**config.mk**
```make
export PLATFORM = asap7
export DESIGN_NAME = dump_sustain_sequencer
export DESIGN_NICKNAME = d
export VERILOG_FILES = /design/src/rtl/dump_sustain_sequencer_pkg.sv /design/src/rtl/dump_sustain_sequencer_tick_sync_edge.sv /design/src/rtl/dump_sustain_sequencer.sv
export SDC_FILE = /design/constraint.sdc
export NUM_CORES = 1
export LEC_CHECK = 0
export BUFFER_PORTS_ARGS = -buffer_cell BUFx2_ASAP7_75t_R
export CORE_MARGIN = 1
export CORE_UTILIZATION = 50
export CORNER = TC
export DETAILED_ROUTE_END_ITERATION = 6
export GPL_TIMING_DRIVEN = 1
export PLACE_DENSITY = 0.72
export RECOVER_POWER = 25
export SLEW_MARGIN = 30
export SYNTH_ARGS = -nofsm -noshare
export SYNTH_HDL_FRONTEND = slang
export SYNTH_SLANG_ARGS = --single-unit
export TNS_END_PERCENT = 5
```
**constraint.sdc**
```tcl
# times in ps, capacitances in fF
create_clock -name clk_sys -period 440 [get_ports clk_sys]
set_input_delay 22 -clock clk_sys [delete_from_list [all_inputs] [get_ports clk_sys]]
set_output_delay 22 -clock clk_sys [all_outputs]
set_load 2 [all_outputs]
```
**src/rtl/dump_sustain_sequencer_pkg.sv**
```systemverilog
// Shared constants for the dump/sustain echo-train sequencer: default widths
// and the one-hot state encoding. Outputs decode directly from these bits.
`timescale 1ns/1ps
package dump_sustain_sequencer_pkg;

  localparam int DSS_CNT_W = 4;
  localparam int DSS_REP_W = 8;

  // Bit positions of the one-hot state register
  localparam int ST_IDLE = 0;
  localparam int ST_ARM  = 1;
  localparam int ST_DUMP = 2;
  localparam int ST_SUST = 3;
  localparam int ST_DONE = 4;
  localparam int ST_NUM  = 5;

  typedef enum logic [ST_NUM-1:0] {
    S_IDLE = 5'b00001,
    S_ARM  = 5'b00010,
    S_DUMP = 5'b00100,
    S_SUST = 5'b01000,
    S_DONE = 5'b10000
  } state_t;

endpackage

```
**src/rtl/dump_sustain_sequencer_tick_sync_edge.sv**
```systemverilog
// Brings a slow asynchronous timebase into clk_sys through a flop chain and
// turns each rising edge into a single-cycle tick. SYNC_STAGES must be >= 2.
`timescale 1ns/1ps
module tick_sync_edge #(
  parameter int SYNC_STAGES = 2
) (
  input  logic clk_sys,
  input  logic rst,
  input  logic async_in,
  output logic tick
);

  logic [SYNC_STAGES-1:0] sync_reg;
  logic                   prev_reg;

  // Synchronizer shift chain plus the one-cycle-delayed copy used for edge detection
  always_ff @(posedge clk_sys or posedge rst) begin
    if (rst) begin
      sync_reg <= '0;
      prev_reg <= 1'b0;
    end else begin
      sync_reg <= {sync_reg[SYNC_STAGES-2:0], async_in};
      prev_reg <= sync_reg[SYNC_STAGES-1];
    end
  end

  assign tick = sync_reg[SYNC_STAGES-1] & ~prev_reg;

endmodule

```
**src/rtl/dump_sustain_sequencer.sv**
```systemverilog
// Dump/sustain phase sequencer for one NMR echo train. A train is ARM (wait for
// the timebase), then rep_num pairs of DUMP (dump_len ticks) and SUST
// (sustain_len ticks), then a one-cycle DONE. Phase changes only happen on
// tick cycles, so every phase edge is aligned to the 10 kHz timebase.
`timescale 1ns/1ps
module dump_sustain_sequencer
  import dump_sustain_sequencer_pkg::*;
#(
  parameter int CNT_W       = DSS_CNT_W,
  parameter int REP_W       = DSS_REP_W,
  parameter int SYNC_STAGES = 2
) (
  input  logic             clk_sys,
  input  logic             rst,
  input  logic             clk_10k,
  input  logic             start_req,
  input  logic             abort,
  input  logic [CNT_W-1:0] dump_len,
  input  logic [CNT_W-1:0] sustain_len,
  input  logic [REP_W-1:0] rep_num,
  output logic             dump_en,
  output logic             sustain_en,
  output logic             busy,
  output logic             done,
  output logic [REP_W-1:0] rep_cnt
);

  logic tick;

  state_t           state_reg, state_next;
  logic [CNT_W-1:0] cnt_reg, cnt_next;
  logic [REP_W-1:0] rep_cnt_reg, rep_cnt_next;
  logic [CNT_W-1:0] dump_len_reg, dump_len_next;
  logic [CNT_W-1:0] sustain_len_reg, sustain_len_next;
  logic [REP_W-1:0] rep_num_reg, rep_num_next;

  logic   dump_last, sust_last, pair_last;
  state_t first_phase;

  tick_sync_edge #(
    .SYNC_STAGES(SYNC_STAGES)
  ) u_tick (
    .clk_sys  (clk_sys),
    .rst      (rst),
    .async_in (clk_10k),
    .tick     (tick)
  );

  // Counters clear on match, so len-1 never wraps; len==0 phases are skipped
  // before they are entered and never reach these compares.
  assign dump_last   = (cnt_reg == dump_len_reg - CNT_W'(1));
  assign sust_last   = (cnt_reg == sustain_len_reg - CNT_W'(1));
  assign pair_last   = (rep_cnt_reg == rep_num_reg - REP_W'(1));
  assign first_phase = (dump_len_reg != '0) ? S_DUMP : S_SUST;

  // State, phase counter, pair index and captured train configuration
  always_ff @(posedge clk_sys or posedge rst) begin
    if (rst) begin
      state_reg       <= S_IDLE;
      cnt_reg         <= '0;
      rep_cnt_reg     <= '0;
      dump_len_reg    <= '0;
      sustain_len_reg <= '0;
      rep_num_reg     <= '0;
    end else begin
      state_reg       <= state_next;
      cnt_reg         <= cnt_next;
      rep_cnt_reg     <= rep_cnt_next;
      dump_len_reg    <= dump_len_next;
      sustain_len_reg <= sustain_len_next;
      rep_num_reg     <= rep_num_next;
    end
  end

  // Next-state logic; abort outside IDLE overrides everything else
  always_comb begin
    state_next       = state_reg;
    cnt_next         = cnt_reg;
    rep_cnt_next     = rep_cnt_reg;
    dump_len_next    = dump_len_reg;
    sustain_len_next = sustain_len_reg;
    rep_num_next     = rep_num_reg;

    if (abort && !state_reg[ST_IDLE]) begin
      state_next   = S_IDLE;
      cnt_next     = '0;
      rep_cnt_next = '0;
    end else begin
      unique case (state_reg)
        S_IDLE: begin
          if (start_req && !abort) begin
            dump_len_next    = dump_len;
            sustain_len_next = sustain_len;
            rep_num_next     = rep_num;
            cnt_next         = '0;
            rep_cnt_next     = '0;
            if (rep_num == '0 || (dump_len == '0 && sustain_len == '0)) begin
              state_next = S_DONE;
            end else begin
              state_next = S_ARM;
            end
          end
        end
        S_ARM: begin
          if (tick) begin
            cnt_next   = '0;
            state_next = first_phase;
          end
        end
        S_DUMP: begin
          if (tick) begin
            if (dump_last) begin
              cnt_next = '0;
              if (sustain_len_reg != '0) begin
                state_next = S_SUST;
              end else if (pair_last) begin
                state_next = S_DONE;
              end else begin
                rep_cnt_next = rep_cnt_reg + REP_W'(1);
                state_next   = first_phase;
              end
            end else begin
              cnt_next = cnt_reg + CNT_W'(1);
            end
          end
        end
        S_SUST: begin
          if (tick) begin
            if (sust_last) begin
              cnt_next = '0;
              if (pair_last) begin
                state_next = S_DONE;
              end else begin
                rep_cnt_next = rep_cnt_reg + REP_W'(1);
                state_next   = first_phase;
              end
            end else begin
              cnt_next = cnt_reg + CNT_W'(1);
            end
          end
        end
        S_DONE: begin
          state_next = S_IDLE;
        end
        default: begin
          state_next   = S_IDLE;
          cnt_next     = '0;
          rep_cnt_next = '0;
        end
      endcase
    end
  end

  assign dump_en    = state_reg[ST_DUMP];
  assign sustain_en = state_reg[ST_SUST];
  assign busy       = ~state_reg[ST_IDLE];
  assign done       = state_reg[ST_DONE];
  assign rep_cnt    = rep_cnt_reg;

endmodule

```
After elaboration in Yosys (flattened, before gate mapping)
Cells that the tools add are included.
{"block": "totals", "out_inout_bits": 12, "wordCells": 79, "in_bits": 21, "reg_bits": 36}
{"block": "op_classes", "addsub": 5, "muxes": 29, "n_eq_ne": 17, "bitwise": 4, "n_reduce_logical": 16}
{"op": "$mux W8", "count": 8}
{"op": "$mux W5", "count": 10}
{"op": "$mux W4", "count": 8}
{"op": "$pmux W8 S4", "count": 1}
{"op": "$ne A3 B3 Y1 const B", "count": 7}
{"op": "$pmux W4 S5", "count": 1}
{"op": "$pmux W5 S4", "count": 1}
{"op": "$add A8 B1 Y8 const B", "count": 1}
{"op": "$eq A4 B4 Y1", "count": 2}
{"op": "$eq A8 B8 Y1", "count": 1}
{"op": "$logic_not A4 Y1", "count": 2}
{"op": "$logic_not A8 Y1", "count": 1}
{"op": "$reduce_bool A4 Y1", "count": 2}
{"op": "$sub A4 B1 Y4 const B", "count": 2}
{"op": "$sub A8 B1 Y8 const B", "count": 1}
{"op": "$reduce_and A7 Y1", "count": 1}
{"op": "$reduce_and A6 Y1", "count": 1}
{"op": "$eq A5 B1 Y1 const B", "count": 1}
{"op": "$eq A5 B2 Y1 const B", "count": 1}
{"op": "$eq A5 B3 Y1 const B", "count": 1}
{"op": "$eq A5 B4 Y1 const B", "count": 1}
{"op": "$eq A5 B5 Y1 const B", "count": 1}
{"op": "$reduce_and A5 Y1", "count": 1}
{"op": "$add A4 B1 Y4 const B", "count": 1}
{"op": "other kinds (9)", "count": 14}

Longest topological paths before layout
Gate-level depths: netlist of the first run.
{"block": "logic_depth", "word_depth": 8, "mapped_depth": 9, "mapped_depth_nobuf": 7}

Cells and area by module
Synthesis of the first run repeated with hierarchy kept, for this count alone.
{"block": "unflattened", "hier_cells": 258, "hier_area_um2": 35.604}
{"mod": "dump_sustain_sequencer", "cells_each": 250, "instances": 1, "area_per_inst_um2": 34.103, "seq_area_each_um2": 12.510}
{"mod": "tick_sync_edge", "cells_each": 8, "instances": 1, "area_per_inst_um2": 1.502, "seq_area_each_um2": 1.137}

Least setup slack after synthesis of the first run
No wires, ideal clock.
{"block": "synth_path", "path_type": "register to register", "start": "register state_reg[0]", "end": "register cnt_reg[3]", "setup_ps": 20.7, "setup_slack_ps": 98.9, "synth_period_minus_slack_ps": 341.1, "n_path_buf": 1, "t_arrival_ps": 320.4, "stages_incl_launch_ff": 9, "required_ps": 419.3, "cell_sequence": "DFFASRHQNx1 BUFx3 NAND3x2 NOR3x2 AO22x2 OR3x2 OR4x1 XNOR2x1 NOR2x2"}
{"block": "synth_via", "elab_chain_len": 4, "word_cells_on_any_way": 15, "cone_classes": "eq/ne (10); mux (2); reduce/logical (3)"}
{"element": "start: declaration", "line": "dump_sustain_sequencer.sv:30", "source": "state_t state_reg, state_next;"}
{"element": "start signal: assignment", "line": "dump_sustain_sequencer.sv:66", "source": "state_reg <= state_next;"}
{"element": "branches (longest 4 deep; another with $eq A5 B1 Y1)"}
{"element": "end signal: assignment", "line": "dump_sustain_sequencer.sv:67", "source": "cnt_reg <= cnt_next;"}
{"element": "end: declaration", "line": "dump_sustain_sequencer.sv:31", "source": "logic [CNT_W-1:0] cnt_reg, cnt_next;"}
Several ways; the timed one is not identified.
A chain may end at the register's enable or synchronous reset.

Worst setup path after layout of the first run
{"block": "layout_path", "start": "register state_reg[4]", "end": "register cnt_reg[3]"}
{"block": "layout_via", "elab_chain_len": 3, "word_cells_on_any_way": 13, "cone_classes": "eq/ne (10); mux (2); reduce/logical (1)"}
{"element": "$eq A5 B1 Y1 (tied with other cells)", "line": "dump_sustain_sequencer.sv:89", "source": "unique case (state_reg)"}
{"element": "$ne A3 B3 Y1 (no source line) (tied with other cells)"}
{"element": "$reduce_and A5 Y1 (no source line) or $mux W4 (tied branches)"}
Several ways; a longest one is shown, not always the timed one.

==> results of run 1 <==
==> final cells by class <==
class,instances,area (um^2),area share (%)
Timing Repair Buffer,54,3.97,9.11
Multi-Input combinational cell,184,20.5,47.1
Clock buffer,8,0.685,1.57
Inverter,31,1.37,3.15
Tie cell,36,1.57,3.62
Tap cell,62,1.81,4.15
Sequential cell,36,13.6,31.3
==> worst max-delay path, stage by stage, from the launching register on <==
cell and delay [ps]:
DFFASRHQNx1 96, NAND3x2 44, NOR3x2 38, AO22x2 41, OR3x2 47, OR4x1 49, XNOR2x1 29, NOR2x2 11
==> cells in the final DEF (no fill, tap or decap), types with 5 or more instances in the layout <==
master and n:
XOR2x2 9, TIEHIx1 36, OR2x2 5, BUFx2 59
OR3x1 13, OAI21x1 5, INVx1 30, AND5x1 5
AND4x1 9, AND3x1 16, OA21x2 24, DFFASRHQNx1 36
OA211x2 9, XNOR2x2 9, AO21x1 9, NAND2x1 28
OR4x1 9, OAI22x1 8, NOR2x1 5
==> worst paths after layout <==
path / start / endpoint
max: state_reg[4] / cnt_reg[3]
min: sustain_len[2] / sustain_len_reg[2]
max reg2reg: state_reg[4] / cnt_reg[3]
min reg2reg: u_tick.sync_reg[0] / u_tick.sync_reg[1]
max in group asynchronous: rst / state_reg[2]
min in group asynchronous: rst / sustain_len_reg[1]
==> per-stage QoR <==
step,setup slack (ps),cell area [um^2]
finish,70.3,43.6
floorplan,98.9,38.5
global placement,80.1,41.4
detailed placement,75.0,41.4
global route,63.9,43.6
CTS,73.5,43.6
==> repair_timing <==
action | CTS | global route
setup buffers | 0 | 0
hold endpoints to repair | 18 | 0
hold buffers | 20 | 0
==> metal layers <==
metal	GRT usage (%)	vias to the layer above	wire length [um]
M6	0	0	0
M3	15.3	142	327
M4	2.69	30	64
M2	18.1	1525	264
M7	0	-	0
M5	2.11	0	22
M1	-	1051	-
==> logic make-up after synthesis <==
logic type / count (synthesis)
AND/OR/NAND/NOR: 104
other: 1
flip-flops: 36
XOR/XNOR: 20
buffers and inverters: 47
AO/OA/AOI/OAI: 60
==> where the power goes <==
part	internal, mW	switching (mW)	leakage [nW]
Sequential	0.121	0.0466	6.12
Clock	0.0236	0.0310	0.716
Combinational	0.138	0.115	23.7
==> metrics.txt, run 1 <==
status=finished clean; Worst Tran Pin Value=186 ps; number of iterations in the first detailed-routing pass=4; Pwr Total=approximately 0.47 mW; Layout Cells excl Fill=between 400 and 500; synth unique cells=37; DR vias=roughly 2700; max-cap violation count=0; Worst-Skew Late Latency=53 ps; Synth top area share=36.9%; R2R depth=7; Fill cells=414; CP Data Required Time=478 ps; largest family of logic cells by synthesized area=simple AND/OR/NAND/NOR gates; Async SR Flop Fraction=100%; crit path DAT=roughly 410 ps; overall die height=10.6 um; Tmin final=approximately 370 ps; Placed Cells incl. Taps=383; Final setup viols=0; top post-synthesis cells by area=DFFASRHQNx1, NAND2x1, OA21x2, XNOR2x2, XOR2x2; CP Max Fanout=8; routed wire length=678 um; Core Area=~70 um^2; clock skew=around 5.0 ps; CP startpoint kind=flip-flop; Vias/cell=roughly 6.7; Mapped Area=37.0 um^2; post-synthesis xor/xnor area fraction=8.75%; H-tree levels=2; Port Buffers=32; simple-gate area share of the yosys netlist=between 20 and 30%; Hold Crit Depth=3; clk sink count=36; post-synthesis sequential area ratio=36.9%; die area=112 um^2; WS Path Type=flip-flop to flip-flop; GRT overflow=0; synthesis-stage register bit count=36; CTS tree=done; Max Slew Vio Count=0; largest net degree at the start of global routing=33; Synth top cells by count=DFFASRHQNx1, INVx1, NAND2x1; Tot GR Track Use=7.78%; CTS Buf Count=5; Starting Density=51.8%; DRC=0; diode count=0; Yosys warnings=1; Avg Inst Size Synth=0.138 um^2; final hold vios=0; RSZ-0062 raised after global routing=no; vias in the first global route=2485; Wirelength per Cell=1.65 um; critical path endpoint category=flip-flop; ratio of cells with drive above 1 in the final layout=37.0%; GPL Wtd Cong=0.570; Rows=31; first-pass GRT wire length=1130 um; Compound-Gate Fraction of Synth Area=18.5%; Fmax=2700 MHz; CTS clk-pin slew, worst paths=between 30 and 40 ps; post-DP HPWL=503 um; clk buf depth=2; Die W=10.6 um; dominant cell type by area after synthesis=DFFASRHQNx1; P&R area growth vs syn=17.8%; PD cells=10900 nW/um^2; leakage=~30 nW; Iter 0 DRT Violations=between 60 and 70; IO Pins=33; adder-cell share of the synthesized area=0%; Synth Flop Type=DFFASRHQNx1; R2R Setup Slk=70 ps; # nets final=369; Setup TNS=0 ps; VDD IR max=2.43 mV; dominant cell by count in the synthesized netlist=DFFASRHQNx1; hold_ws=between 4 and 5 ps; CTS resizes=0; slew margin rel.=a little over two fifths; final worst-path cycle share=84.0%; post-layout util=61.0%; Root Driver=BUFx2; HP Class=input port to flip-flop; Mapped Cells=268; DRT antenna net count=0
(Power assumes the default switching activity.)
==> run 2, diff against run 1 <==
--- a/config.mk
+++ b/config.mk
@@ -11,7 +11,7 @@
 export CORNER = TC
 export DETAILED_ROUTE_END_ITERATION = 6
 export GPL_TIMING_DRIVEN = 1
-export PLACE_DENSITY = 0.72
+export PLACE_DENSITY = 0.74
 export RECOVER_POWER = 25
 export SLEW_MARGIN = 30
 export SYNTH_ARGS = -nofsm -noshare
==> constraint.sdc (replaced) <==
# times in ps, capacitances in fF
create_clock -name clk_sys -period 300 [get_ports clk_sys]
set_input_delay 15 -clock clk_sys [delete_from_list [all_inputs] [get_ports clk_sys]]
set_output_delay 15 -clock clk_sys [all_outputs]
set_load 2 [all_outputs]
==> run 2 against run 1 <==
Effect of this change:
- the run now ends with setup timing unresolved
- combinational power grew 110%
- count of clock-buffer cells in the layout decreased by 1
- sequential share of layout area is 4.6 points lower
- non-clock buffer count up 80
- sequential cell count is the same
- highest routed layer unchanged
==> metrics.txt, run 2 (synthesis gave the netlist of run 1 again) <==
post-layout util=between 70% and 80%; # nets final=450; Die W=10.6 um; vias in the first global route=~2900; Core Area=71.4 um^2; Worst Tran Pin Value=~94 ps; Design Area, Final=about 51 um^2; number of iterations in the first detailed-routing pass=4; Tmin final=326 ps; CP startpoint kind=flip-flop; clock skew=between 5 and 6 ps; Fmax=3070 MHz; CTS tree=done; M4 wire length=75 um; Placed Area=46.9 um^2; GRT overflow=0; part of the power in combinational logic=63.8%; Iter 0 DRT Violations=between 80 and 90; Routed M3 length=391 um; Final setup viols=15; DRC=0; routed wire length=roughly 770 um; Root Driver=BUFx2; sequential fraction of design power=25.4%; first-pass GRT wire length=1260 um; IO Pins=33; Worst-Skew Late Latency=54 ps; VDD IR max=3.54 mV; H-tree levels=2; Wirelength per Cell=1.55 um; Sw Pwr=0.316 mW; CP Data Required Time=337 ps; min-delay src=clk_10k; CP Max Fanout=4; CTS Buf Count=5; Starting Density=between 50% and 60%; critical path endpoint category=flip-flop; clk buf depth=2; clk sink count=36; commonest non-fill, non-tap cells in the layout=BUFx2, BUFx3, DFFASRHQNx1, TIEHIx1, INVx1; failing checks=setup timing; slew margin rel.=70.7%; die area=~110 um^2; HP Class=input port to flip-flop; r2r startpoint=cnt_reg[2]; M2 WL=283 um; final hold vios=0; leakage=43.4 nW; Rows=31; commonest non-fill, non-tap cell in the layout=BUFx2; Final WS setup=-25.9 ps; Vias/cell=around 6.3; P_int=0.524 mW; ratio of cells with drive above 1 in the final layout=roughly 50%; final worst-path cycle share=109%; Sw Ratio=37.6%; DRT antenna net count=0; PD cells=16400 nW/um^2; WS Path Type=flip-flop to flip-flop; Max Slew Vio Count=0; uppermost routed layer=M5; diode count=0; Pwr Total=0.840 mW; CTS clk-pin slew, worst paths=36 ps; Tot GR Track Use=just under 9%; P&R area growth vs syn=38.2%; post-DP HPWL=~560 um; largest net degree at the start of global routing=27; Port Buffers=32; RSZ-0062 raised after global routing=yes; overall die height=10.6 um; DR vias=3124; status=complete, but fails checks; worst setup path startpoint=cnt_reg[2]; crit path DAT=~360 ps; R2R Setup Slk=-26 ps; Clock power frac=10.8%; GPL Wtd Cong=0.579; max-cap violation count=0
run 2: cell type report:
type                    instances  area [um^2]
clock buffers                   7        0.714
clock inverters                 1       0.0729
fillers                       386         20.3
inverters                      31         1.39
multi-input cells             185         20.7
flip-flops and latches         36         13.6
well taps                      62         1.81
tie cells                      36         1.57
repair buffers                134         11.2
run 2: timing repair:
action,in CTS,in global routing
endpoints found under the setup margin,31,31
setup buffers,2,0
cloned,1,0
endpoints found under the hold margin,28,0
hold buffers,38,0
resized for setup,5,2
pin swaps,18,4
run 2: critical path, cell delays in order (launching register included):
cell         delay (ps)
DFFASRHQNx1          74
BUFx3                28
XOR2x2               32
AND4x1               30
OA21x2               22
OA21x2               24
BUFx3                20
OA211x2              34
OA21x2               25
OA21x2               21
run 2: worst paths after layout:
check	depth (start not counted)	endpoint
setup / recovery	9	state_reg[3]
hold / removal	4	u_tick.sync_reg[0]
setup reg to reg	9	state_reg[3]
hold reg to reg	1	u_tick.sync_reg[1]
max in group asynchronous	5	state_reg[2]
min in group asynchronous	4	dump_len_reg[1]
run 2: power by group through the flow:
stage	Sequential [mW]	Clock, mW	Combinational, mW
floorplan	0.225	0	0.369
global placement	0.218	0	0.505
detailed placement	0.218	0	0.510
CTS	0.213	0.0904	0.530
global route	0.217	0.0939	0.556
finish	0.213	0.0903	0.536
run 2: metrics by stage:
stage	hold WS [ps]	setup slack (ps)	TNS (ps)	instances
after floorplan	4.62	-39.8	-706	303
after global placement	20.5	-32.4	-329	443
after detailed placement	21.0	-34.8	-369	443
after CTS	5.64	-23.9	-247	492
after global routing	6.12	-31.3	-396	492
final	7.11	-25.9	-255	492
run 2: metal layers:
layer / vias to the layer above / global-route usage (%)
M1: 1217 / -
M2: 1723 / 19.8
M3: 164 / 17.9
M4: 20 / 2.69
M5: 0 / 1.77
M6: 0 / 0
M7: - / 0
==> run 3, diff against run 2 <==
--- a/config.mk
+++ b/config.mk
@@ -9,10 +9,12 @@
 export CORE_MARGIN = 1
 export CORE_UTILIZATION = 50
 export CORNER = TC
+export CTS_CLUSTER_SIZE = 28
 export DETAILED_ROUTE_END_ITERATION = 6
 export GPL_TIMING_DRIVEN = 1
 export PLACE_DENSITY = 0.74
 export RECOVER_POWER = 25
+export SETUP_SLACK_MARGIN = 50.0
 export SLEW_MARGIN = 30
 export SYNTH_ARGS = -nofsm -noshare
 export SYNTH_HDL_FRONTEND = slang
==> run 3 against run 2 <==
Effect of this change:
- the run still ends with setup timing unresolved
- critical path depth is the same
- count of clock-buffer cells in the layout is the same
- non-clock buffer count is the same
- sequential cell count is the same
- utilization grew 0.49 points
- worst setup slack gained 1.7 ps
- register-to-register slack gained 2 ps
- clock skew shrank 0.18 ps
- design area grew 0.68%
- total power grew 0.43%
- critical endpoint unchanged
- largest cell class unchanged
==> metrics.txt, run 3 (synthesis gave the netlist of run 1 again) <==
status=complete, but fails checks; failing checks=setup timing; slew margin rel.=71.0%; Worst-Skew Late Latency=54 ps; leakage=43.9 nW; Starting Density=51.8%; critical path endpoint category=flip-flop; PD cells=approximately 16000 nW/um^2; Fmax=roughly 3100 MHz; # nets final=450; overall die height=10.6 um; Layout Cells excl Fill=492; GPL Wtd Cong=0.579; Rows=31; DR vias=slightly above 3000; WS Path Type=flip-flop to flip-flop; clk sink count=36; CP Data Required Time=337 ps; largest net degree at the start of global routing=27; Wirelength per Cell=1.56 um; Final WS setup=-24.2 ps; Fill cells=385; Tmin final=324 ps; CP Max Fanout=4; clk buf depth=2; crit path DAT=361 ps; die area=around 110 um^2; max-cap violation count=0; CP startpoint kind=flip-flop; vias in the first global route=2877; Port Buffers=32; Root Driver=BUFx2; Iter 0 DRT Violations=103; IO Pins=33; routed wire length=767 um; ratio of cells with drive above 1 in the final layout=49.8%; VDD IR max=3.62 mV; Tot GR Track Use=8.67%; post-DP HPWL=560 um; final hold vios=0; CTS Buf Count=5; Max Slew Vio Count=0; H-tree levels=2; Design Area, Final=51.5 um^2; Placed Area=46.9 um^2; clock skew=slightly above 5 ps; commonest non-fill, non-tap cells in the layout=BUFx2, BUFx3, DFFASRHQNx1, TIEHIx1, INVx1; CTS tree=done; hold_ws=7.47 ps; number of iterations in the first detailed-routing pass=3; final worst-path cycle share=108%; diode count=0; commonest non-fill, non-tap cell in the layout=BUFx2; M4 Use GR=2.69%; post-layout util=72.0%; DRC=0; RSZ-0062 raised after global routing=yes; M3 usage=18.0%; HP Class=input port to flip-flop; Die W=10.6 um; Placed Cells incl. Taps=443; Core Area=between 70 and 80 um^2; first-pass GRT wire length=~1300 um; Worst Tran Pin Value=92.7 ps; grt peak-use layer=M2; grt M2 use=19.8%; DRT antenna net count=0; GRT overflow=0; Final setup viols=14; Pwr Total=0.843 mW; P&R area growth vs syn=39.2%; CTS clk-pin slew, worst paths=36 ps; Vias/cell=between 6 and 7
==> run 3: stage by stage <==
| step | TNS (ps) | setup WS (ps) |
|---|---|---|
| finish | -239 | -24.2 |
| detailed placement | -369 | -34.8 |
| global route | -381 | -31.3 |
| floorplan | -706 | -39.8 |
| global placement | -329 | -32.4 |
| CTS | -240 | -23.9 |
==> run 3: final cells by class <==
cell class                 count  area, um^2  area share [%]
timing repair buffer         134        11.3            22.0
clock buffer                   7       0.714            1.39
tie                           36        1.57            3.06
tap                           62        1.81            3.51
multi-input combinational    185        20.9            40.6
inverter                      31        1.39            2.69
clock inverter                 1      0.0729           0.142
sequential                    36        13.6            26.5
==> run 3: worst max-delay path: stages, from the launching register on <==
cell and delay (ps):
DFFASRHQNx1 73, BUFx3 27, XOR2x2 32, AND4x1 30, OA21x2 22, OA21x2 24, BUFx3 19, OA211x2 34
OA21x2 25, OA21x2 21
==> run 3: worst paths after layout <==
check,startpoint,end,slack (ps),cells after the start
hold / removal,clk_10k,u_tick.sync_reg[0],7,4
max in group asynchronous,rst,state_reg[3],195,5
setup reg to reg,cnt_reg[2],state_reg[3],-24,9
setup / recovery,cnt_reg[2],state_reg[3],-24,9
min in group asynchronous,rst,dump_len_reg[1],9,4
hold reg to reg,u_tick.sync_reg[0],u_tick.sync_reg[1],43,1
==> run 3: metal layers <==
| layer | up-vias | wire [um] |
|---|---|---|
| M7 | - | 0 |
| M2 | 1664 | 280 |
| M4 | 18 | 78 |
| M6 | 0 | 0 |
| M1 | 1216 | - |
| M5 | 0 | 14 |
| M3 | 180 | 393 |
==> run 3: where the power goes <==
part           total (mW)  internal [mW]  switching [mW]
Combinational       0.540          0.308           0.231
Clock              0.0900         0.0406          0.0494
Sequential          0.213          0.177          0.0366
==> run 3: timing repair <==
action,CTS,global route
hold endpoints to repair,28,0
pin swaps,25,6
gates resized for setup,7,4
setup endpoints to repair,33,32
setup buffers,2,0
hold buffers,38,0
cloned,1,0
